==> config.mk <==
export PLATFORM = ihp-sg13g2
export DESIGN_NAME = hilo_unit
export DESIGN_NICKNAME = d
export VERILOG_FILES = /design/src/rtl/hilo_unit.sv
export SDC_FILE = /design/constraint.sdc
export NUM_CORES = 1
export LEC_CHECK = 0
export ABC_AREA = 0
export ABC_CLOCK_PERIOD_IN_PS = 6950
export BUFFER_PORTS_ARGS = -buffer_cell sg13g2_buf_4
export CORE_MARGIN = 25
export CORE_UTILIZATION = 45
export DETAILED_ROUTE_END_ITERATION = 8
export GPL_TIMING_DRIVEN = 0
export HOLD_SLACK_MARGIN = 0.03
export PLACE_DENSITY = 0.72
export RECOVER_POWER = 50
export SLEW_MARGIN = 10
export SYNTH_ARGS = -nofsm -noshare
export SYNTH_HDL_FRONTEND = slang
export SYNTH_SLANG_ARGS = --single-unit
==> constraint.sdc <==
create_clock -name clk -period 6.95 [get_ports clk]
set_input_delay 0.695 -clock clk [delete_from_list [all_inputs] [get_ports clk]]
set_output_delay 0.695 -clock clk [all_outputs]
set_load 0.1 [all_outputs]
==> src/rtl/hilo_unit.sv <==
// HI/LO accumulator with mult/madd/mthi/mtlo and an optional iterative divider.
// Define HILO_DIV_EN to build the divider; otherwise div/divu complete as one-cycle no-ops.
module hilo_unit #(
    parameter int unsigned XLEN = 32
) (
    input  logic              clk,
    input  logic              rst,
    input  logic              op_valid,
    output logic              op_ready,
    input  logic [2:0]        op_code,
    input  logic [2*XLEN-1:0] mult_res,
    input  logic [XLEN-1:0]   rs_val,
    input  logic [XLEN-1:0]   rt_val,
    output logic [XLEN-1:0]   hi,
    output logic [XLEN-1:0]   lo,
    output logic [2*XLEN-1:0] hi_lo,
    output logic              busy,
    output logic              done,
    output logic              div_by_zero
);

    typedef enum logic [2:0] {
        OP_MULT  = 3'b000,
        OP_MADD  = 3'b001,
        OP_MADDU = 3'b010,
        OP_MTHI  = 3'b011,
        OP_MTLO  = 3'b100,
        OP_DIV   = 3'b101,
        OP_DIVU  = 3'b110,
        OP_NOP   = 3'b111
    } op_t;

    op_t             op;
    logic            accept;
    logic            div_start;
    logic            div_zero;
    logic            div_fin;
    logic [XLEN-1:0] div_q;
    logic [XLEN-1:0] div_r;

    assign op       = op_t'(op_code);
    assign accept   = op_valid && op_ready;
    assign op_ready = !busy;
    assign hi_lo    = {hi, lo};

`ifdef HILO_DIV_EN
    typedef enum logic [1:0] {
        IDLE,
        DIV_RUN,
        DIV_FIX
    } state_t;

    state_t          state;
    state_t          state_nxt;
    logic [4:0]      cnt;
    logic [XLEN-1:0] rem;
    logic [XLEN-1:0] quot;
    logic [XLEN-1:0] dvsr;
    logic            q_neg;
    logic            r_neg;
    logic            is_div;
    logic            a_neg;
    logic            b_neg;
    logic [XLEN:0]   rem_sh;
    logic [XLEN:0]   diff;

    assign is_div    = (op == OP_DIV) || (op == OP_DIVU);
    assign div_start = accept && is_div && (rt_val != '0);
    assign div_zero  = accept && is_div && (rt_val == '0);
    assign busy      = (state != IDLE);
    assign a_neg     = (op == OP_DIV) && rs_val[XLEN-1];
    assign b_neg     = (op == OP_DIV) && rt_val[XLEN-1];

    // quot doubles as the dividend shift register; its MSB feeds the partial remainder
    assign rem_sh = {rem, quot[XLEN-1]};
    assign diff   = rem_sh - {1'b0, dvsr};
    assign div_q  = q_neg ? -quot : quot;
    assign div_r  = r_neg ? -rem  : rem;

    always_comb begin
        state_nxt = state;
        div_fin   = 1'b0;
        case (state)
            IDLE:    if (div_start) state_nxt = DIV_RUN;
            DIV_RUN: if (cnt == '0) state_nxt = DIV_FIX;
            DIV_FIX: begin
                state_nxt = IDLE;
                div_fin   = 1'b1;
            end
            default: state_nxt = IDLE;
        endcase
    end

    always_ff @(posedge clk or negedge rst) begin
        if (!rst) begin
            state <= IDLE;
            cnt   <= '0;
            rem   <= '0;
            quot  <= '0;
            dvsr  <= '0;
            q_neg <= 1'b0;
            r_neg <= 1'b0;
        end else begin
            state <= state_nxt;
            if (div_start) begin
                quot  <= a_neg ? -rs_val : rs_val;
                dvsr  <= b_neg ? -rt_val : rt_val;
                rem   <= '0;
                cnt   <= 5'd31;
                q_neg <= a_neg ^ b_neg;
                r_neg <= a_neg;
            end else if (state == DIV_RUN) begin
                if (!diff[XLEN]) begin
                    rem  <= diff[XLEN-1:0];
                    quot <= {quot[XLEN-2:0], 1'b1};
                end else begin
                    rem  <= rem_sh[XLEN-1:0];
                    quot <= {quot[XLEN-2:0], 1'b0};
                end
                cnt <= (cnt == '0) ? '0 : cnt - 5'd1;
            end
        end
    end
`else
    logic unused_rt;

    assign unused_rt = ^rt_val;
    assign busy      = 1'b0;
    assign div_start = 1'b0;
    assign div_zero  = 1'b0;
    assign div_fin   = 1'b0;
    assign div_q     = '0;
    assign div_r     = '0;
`endif

    always_ff @(posedge clk or negedge rst) begin
        if (!rst) begin
            hi          <= '0;
            lo          <= '0;
            done        <= 1'b0;
            div_by_zero <= 1'b0;
        end else begin
            done        <= (accept && !div_start) || div_fin;
            div_by_zero <= div_zero;
            if (div_fin) begin
                hi <= div_r;
                lo <= div_q;
            end else if (accept) begin
                case (op)
                    OP_MULT:           {hi, lo} <= mult_res;
                    OP_MADD, OP_MADDU: {hi, lo} <= {hi, lo} + mult_res;
                    OP_MTHI:           hi <= rs_val;
                    OP_MTLO:           lo <= rs_val;
                    default:           ;
                endcase
            end
        end
    end

endmodule

==> flow_metrics.py, run 1 <==
metrics = {
    "grt": {
        "gr-total-overflow": 0,
        "grt_use_total_pct": 11.7,
        "grt_pass1_wl_um": 69200,
        "antenna_found_initial": 0,
        "grt_max_degree": 17,
        "first_global_vias": 9555,
    },
    "floorplan": {
        "ios": 266,
        "die-area_um2": 53000,
        "die_height_um": 230,
        "rows": 47,
        "design.core.area_um2": 31900,
        "taps": 0,
        "initial_core_util_pct": 45.8,
        "fp.dieW_um": 230,
    },
    "sta": {
        "post-route-period-util_pct": 54.5,
        "fin_crit_ns": 3.79,
        "skew_ns": 0.00535,
        "setup_tns_ns": 0,
        "rsz0062_at_grt": "false",
        "worst_pin_slew_ns": 0.467,
        "relSlewSlack_pct": 81.4,
        "drv_fanout": 1,
        "hold_viol_final": 0,
        "maxSlewViolCount": 0,
        "whs_ns": 0.340,
        "setup_viol": 0,
        "worst_slack_ns": 3.16,
        "clock.fmax_ghz": 0.264,
    },
    "final_layout": {
        "multiInputGateArea_um2": 9470,
        "fillers": 1889,
        "finalInstanceArea_um2": 18100,
        "fin_util_pct": 56.8,
        "area_growth_pct": 24.0,
        "drive_gt1_share_pct": 11.9,
        "diodes": 0,
        "nets": 1645,
        "stdcell_count": 1524,
        "seq_area_um2": 3180,
    },
    "job": {
        "cap_violations": 0,
    },
    "cts": {
        "cts_made_buffers": 17,
        "htreeDepth": 4,
        "clock_latency_ns": 0.31,
        "post_cts_resized": 0,
        "cts_tree": "built",
        "path_clk_slew_ns": 0.03,
        "postCtsSetupBuffers": 0,
        "cts-root-buf": "buf_8",
        "hold_buffers": 0,
        "cts_sinks": 65,
        "cts_max_path_buffers": 2,
    },
    "drt": {
        "wl_metal3_um": 21700,
        "drt_wl_total_um": 48000,
        "dr.pass1.iters": 5,
        "drt-metal2-wl_um": 23100,
        "drc": 0,
        "dr_wl_metal4_um": 2980,
        "vias": 10000,
        "drt_iter0_markers": 745,
        "viasPerCell": 6.59,
        "routed.top_layer": "Metal5",
        "wire_per_inst_um": 31.5,
        "ant_nets": 0,
    },
    "setup_path": {
        "crit_arrival_ns": 3.98,
        "cpMostUsedCell": "o21ai_1",
        "endpoint_kind": "register",
        "critical_path_class": "input pin to register",
        "start_kind": "input pin",
        "cpMaxStageDelayCell": "nor4_2",
        "crit_required_ns": 7.14,
        "cp_max_fo": 5,
        "worstPathCellList": "buf_4 -> xnor2_1 -> nor4_2 -> nand4_1 -> a221oi_1 -> nand4_1 -> a21o_1 -> a21oi_2 -> o21ai_1 -> a22oi_1 -> a21oi_1 -> o21ai_1 -> nand3_1 -> o21ai_1 -> nand4_1 -> a221oi_1 -> o21ai_1 -> a21oi_2 -> o21ai_1 -> xnor2_1 -> nand3b_1 -> and3_1",
        "cpPeakStageDelay_ns": 0.26,
    },
    "placed_design": {
        "placed_cell_area_um2": 17800,
        "dp_hpwl_um": 40100,
        "gp_congestion": 0.544,
        "place_ws_ns": 3.01,
        "dp_cells": 1492,
        "port_buffers": 189,
    },
    "synth": {
        "ys_warn_count": 1,
        "synth_cell_types": 34,
        "yosysSeqAreaShare_pct": 21.8,
        "synth_area_leader_cell": "dfrbpq_1",
        "synth_area_um2": 14600,
        "synth_ff_type": "dfrbpq_1",
        "avgSynthCellArea_um2": 11.7,
        "netlist_top_cells_area": "dfrbpq_1 22%, o21ai_1 8.4%, buf_1 7.8%",
        "yosys_register_bits": 65,
        "synth_top_area_share_pct": 21.8,
        "syn-instance-count": 1247,
    },
    "pwr": {
        "power_mw": 2.60,
        "powerDensity_nw_per_um2": 143,
        "irDropWorstVdd_mv": 3.36,
        "power_leakage_nw": 962,
    },
    "worst_hold_path": {
        "min_path_type": "register to register",
    },
    "outcome": {
        "violations": "max-fanout violations",
        "status": "complete, but fails checks",
    },
}
## final timing paths
| check | startpoint | end | slack (ns) | cells past startpoint |
|---|---|---|---|---|
| setup / recovery | mult_res[17] | hi[31]$_DFFE_PN0P_ | 3.16 | 22 |
| hold / removal | hi[14]$_DFFE_PN0P_ | hi[14]$_DFFE_PN0P_ | 0.34 | 2 |
| setup reg to reg | lo[16]$_DFFE_PN0P_ | hi[31]$_DFFE_PN0P_ | 3.23 | 23 |
| hold reg to reg | hi[14]$_DFFE_PN0P_ | hi[14]$_DFFE_PN0P_ | 0.34 | 2 |
| max in group asynchronous | rst | lo[20]$_DFFE_PN0P_ | 5.49 | 4 |
| min in group asynchronous | rst | hi[20]$_DFFE_PN0P_ | 0.83 | 2 |
## synth_stat cells (5+ instances only)
master	n
nor2_1	87
xnor2_1	52
dfrbpq_1	65
nor2b_1	16
buf_1	157
and2_1	53
or2_1	20
a221oi_1	73
nand3b_1	7
a21o_1	70
nand2b_1	27
nand2_1	66
nand3_1	38
buf_2	24
and3_1	5
o21ai_1	135
xor2_1	42
nand4_1	18
a22oi_1	61
buf_4	7
and4_1	6
nor4_1	7
inv_1	75
nor3_1	23
a21oi_1	96
## kinds of logic after synthesis
kind of cell / after synthesis / share of synthesized area (%)
AND/OR/NAND/NOR: 380 / 22.8
flip-flops: 65 / 21.8
XOR/XNOR: 94 / 9.34
other: 2 / 0.0994
AO/OA/AOI/OAI: 439 / 32.6
buffers and inverters: 266 / 13.3
multiplexers: 1 / 0.124
## critical path: cells and delay by family
family	cells	cell delay, ns
xor+xnor	2	0.26
compound gates	12	1.66
simple gates	7	1.30
buf+inv	1	0.07
## power by group
part,switching [mW],internal (mW),total [mW]
Sequential,0.0583,0.599,0.658
Clock,0.165,0.351,0.517
Combinational,1.02,0.400,1.42
## placed cells by master, fill, tap and decap left out, types with 20 or more instances in the layout
cell type | synthesis | final
a22oi_1 | 61 | 61
inv_1 | 75 | 90
and2_1 | 53 | 53
buf_4 | 7 | 131
nand2_1 | 66 | 66
xor2_1 | 42 | 42
xnor2_1 | 52 | 52
dfrbpq_1 | 65 | 65
nand2b_1 | 27 | 27
nor2_1 | 87 | 87
o21ai_1 | 135 | 135
buf_1 | 157 | 277
a221oi_1 | 73 | 73
a21o_1 | 70 | 70
nand3_1 | 38 | 38
a21oi_1 | 96 | 96
or2_1 | 20 | 20
buf_2 | 24 | 24
nor3_1 | 23 | 23
## layer usage
metal   vias to the layer above  track usage [%]
Metal5                        -           0.0930
Metal4                        9            0.543
Metal3                      442             18.8
Metal2                     4692             28.2
Metal1                     4905                -
## sequential cells by signal (all words and copies together), names as in the netlist
register / count
done: 1
hi: 32
lo: 32
## cell type report
type | count | area share (%)
multi-input combinational | 914 | 52.3
sequential | 65 | 17.6
timing repair buffer | 244 | 14.7
buffer | 191 | 8.44
clock buffer | 17 | 4.14
inverter | 75 | 2.25
clock inverter | 15 | 0.451
tie | 3 | 0.120
Note: power is estimated with default switching activity, not from simulation.
==> run 2, diff against run 1 <==
--- a/config.mk
+++ b/config.mk
@@ -5,15 +5,15 @@
 export SDC_FILE = /design/constraint.sdc
 export NUM_CORES = 1
 export LEC_CHECK = 0
-export ABC_AREA = 0
-export ABC_CLOCK_PERIOD_IN_PS = 6950
+export ABC_AREA = 1
+export ABC_CLOCK_PERIOD_IN_PS = 3400
 export BUFFER_PORTS_ARGS = -buffer_cell sg13g2_buf_4
 export CORE_MARGIN = 25
 export CORE_UTILIZATION = 45
 export DETAILED_ROUTE_END_ITERATION = 8
 export GPL_TIMING_DRIVEN = 0
 export HOLD_SLACK_MARGIN = 0.03
-export PLACE_DENSITY = 0.72
+export PLACE_DENSITY = 0.78
 export RECOVER_POWER = 50
 export SLEW_MARGIN = 10
 export SYNTH_ARGS = -nofsm -noshare
==> constraint.sdc (replaced) <==
create_clock -name clk -period 3.4 [get_ports clk]
set_input_delay 0.34 -clock clk [delete_from_list [all_inputs] [get_ports clk]]
set_output_delay 0.34 -clock clk [all_outputs]
set_load 0.1 [all_outputs]
==> flow_metrics.py, run 2 <==
metrics = {
    "setup_path": {
        "cpMaxStageDelayCell": "dfrbpq_2",
        "cpPeakStageDelay_ns": 0.20,
        "r2r.worst_path.cells": 43,
        "r2r_setup_slack_ns": 0.23,
        "r2r-start": "lo[1]$_DFFE_PN0P_",
        "start_kind": "register",
        "crit_required_ns": 3.58,
        "worst_r2r_endpoint": "hi[31]$_DFFE_PN0P_",
        "crit_arrival_ns": 3.35,
        "cp_max_fo": 4,
        "cpMostUsedCell": "nand2_2",
        "crit_end": "hi[31]$_DFFE_PN0P_",
        "startpoint": "lo[1]$_DFFE_PN0P_",
        "endpoint_kind": "register",
        "critical_path_class": "register to register",
    },
    "cts": {
        "cts-root-buf": "buf_8",
        "cts_made_buffers": 17,
        "clock_latency_ns": 0.30,
        "cts_tree": "built",
        "cts_sinks": 65,
        "cts_max_path_buffers": 2,
        "htreeDepth": 4,
        "path_clk_slew_ns": 0.03,
    },
    "sta": {
        "skew_ns": 0.00737,
        "post-route-period-util_pct": 93.2,
        "worst_pin_slew_ns": 0.444,
        "relSlewSlack_pct": 82.3,
        "drv_fanout": 1,
        "fin_crit_ns": 3.17,
        "clock.fmax_ghz": 0.316,
        "maxSlewViolCount": 0,
        "setup_viol": 0,
        "hold_viol_final": 0,
    },
    "final_layout": {
        "area_growth_pct": 33.8,
        "nets": 1541,
        "multiInputGateArea_um2": 6920,
        "stdcell_count": 1420,
        "fillers": 1526,
        "layout_common_cells": "217 x buf_1, 208 x inv_1, 157 x nor2_1, 157 x buf_4, 120 x a21oi_1",
        "drive_gt1_share_pct": 17.9,
        "final_common_cell": "buf_1",
        "diodes": 0,
        "seq_area_um2": 3190,
        "largestRegisters": "hi x32, lo x32, done x1",
        "fin_util_pct": 62.2,
    },
    "outcome": {
        "violations": "max-fanout violations",
        "status": "complete, but fails checks",
    },
    "synth": {
        "synth_area_um2": 12000,
        "synth_area_leader_cell": "dfrbpq_1",
        "synth_top_area_share_pct": 26.6,
        "yosys_register_bits": 65,
        "avgSynthCellArea_um2": 10.8,
        "ys_top_cells_by_count": "193 x inv_1, 157 x nor2_1, 120 x a21oi_1",
        "synth_ff_type": "dfrbpq_1",
        "synth_cell_types": 33,
        "yosysMostFrequentCell": "inv_1",
        "netlist_top_cells_area": "dfrbpq_1 27%, nor2_1 9.5%, a21oi_1 9.1%",
        "ys_warn_count": 1,
        "syn-instance-count": 1107,
        "yosysSeqAreaShare_pct": 26.6,
    },
    "pwr": {
        "powerDensity_nw_per_um2": 288,
        "power_mw": 4.60,
        "power_leakage_nw": 695,
        "irDropWorstVdd_mv": 12.7,
    },
    "floorplan": {
        "taps": 0,
        "rows": 42,
        "fp.dieW_um": 213,
        "initial_core_util_pct": 46.5,
        "ios": 266,
        "die_height_um": 213,
        "design.core.area_um2": 25800,
        "die-area_um2": 45400,
    },
    "placed_design": {
        "dp_hpwl_um": 32700,
        "port_buffers": 229,
        "gp_congestion": 0.579,
        "dp_cells": 1380,
    },
    "job": {
        "cap_violations": 0,
    },
    "drt": {
        "ant_nets": 0,
        "drt_iter0_markers": 623,
        "drt_wl_total_um": 38500,
        "drc": 0,
        "viasPerCell": 6.04,
        "wire_per_inst_um": 27.1,
        "vias": 8576,
        "dr.pass1.iters": 5,
    },
    "grt": {
        "grt_pass1_wl_um": 56400,
        "first_global_vias": 8126,
        "grt_max_degree": 17,
        "grt_use_total_pct": 11.0,
        "antenna_found_initial": 0,
        "gr-total-overflow": 0,
    },
    "worst_hold_path": {
        "min_path_type": "input pin to register",
    },
}
## run 2: changes by cell type after synthesis, moves of 51 or more
cell and delta:
nand2_1 +53, buf_1 -62, a21o_1 -68, o21ai_1 -69, xnor2_1 -51, nor2_1 +70, inv_1 +118, nand2_2 +55
## run 2: what timing repair did
item | CTS | global route
gates resized for setup | 0 | 8
setup buffers | 0 | 8
setup endpoints to repair | 0 | 8
hold buffers | 0 | 0
## run 2: layer usage
layer | vias to the layer above | global-route usage [%] | wire length, um
Metal1 | 4283 | - | -
Metal2 | 3956 | 27.2 | 19200
Metal3 | 335 | 17.4 | 16900
Metal4 | 2 | 0.649 | 2350
Metal5 | - | 0 | 46
## run 2: area by class of cell
class | count | share of cell area [%]
multi-input combinational | 743 | 43.2
tie | 3 | 0.136
timing repair buffer | 280 | 19.9
clock buffer | 17 | 4.68
sequential | 65 | 19.9
clock inverter | 15 | 0.510
buffer | 100 | 4.90
inverter | 197 | 6.77
## run 2: per-stage QoR
step | hold slack [ns] | TNS (ns) | instance area [um^2] | worst slack, ns
after floorplan | 0.372 | 0 | 12000 | 0.276
after global placement | 0.321 | 0 | 15300 | 0.0865
after detailed placement | 0.327 | -0.0207 | 15600 | -0.0207
after CTS | 0.124 | 0 | 16400 | 0.125
after global routing | 0.143 | -0.0101 | 16000 | -0.00733
final | 0.178 | 0 | 16000 | 0.232
## run 2: critical path: cells and delay by family, from the launching register on
family,cells,cell delay [ns]
compound gates,1,0.07
simple gates,41,2.62
xor+xnor,1,0.14
flops,1,0.20
## run 2: how the worst min path moves through the flow
stage,start,end,slack (ns),cells past startpoint
6_report,op_valid,done$_DFF_PN0_,0.18,1
5_1_grt,op_valid,done$_DFF_PN0_,0.14,1
4_1_cts,op_valid,done$_DFF_PN0_,0.12,1
3_5_place_dp,hi[17]$_DFFE_PN0P_,hi[17]$_DFFE_PN0P_,0.33,2
3_3_place_gp,hi[17]$_DFFE_PN0P_,hi[17]$_DFFE_PN0P_,0.32,2
2_1_floorplan,op_valid,done$_DFF_PN0_,0.37,0
## run 2: cells by family (layout without fill, tap and decap cells)
group | count (synthesis) | count (layout) | share of synthesized area [%]
XOR/XNOR | 3 | 3 | 0.364
flip-flops | 65 | 65 | 26.6
AO/OA/AOI/OAI | 318 | 318 | 28.2
other | 2 | 3 | 0.121
AND/OR/NAND/NOR | 422 | 422 | 29.1
buffers and inverters | 297 | 609 | 15.6
## run 2: power by group
group,internal (mW),switching (mW),total [mW]
logic,0.569,1.70,2.27
clock network,0.717,0.317,1.03
registers,1.19,0.108,1.30
total,2.48,2.12,4.60
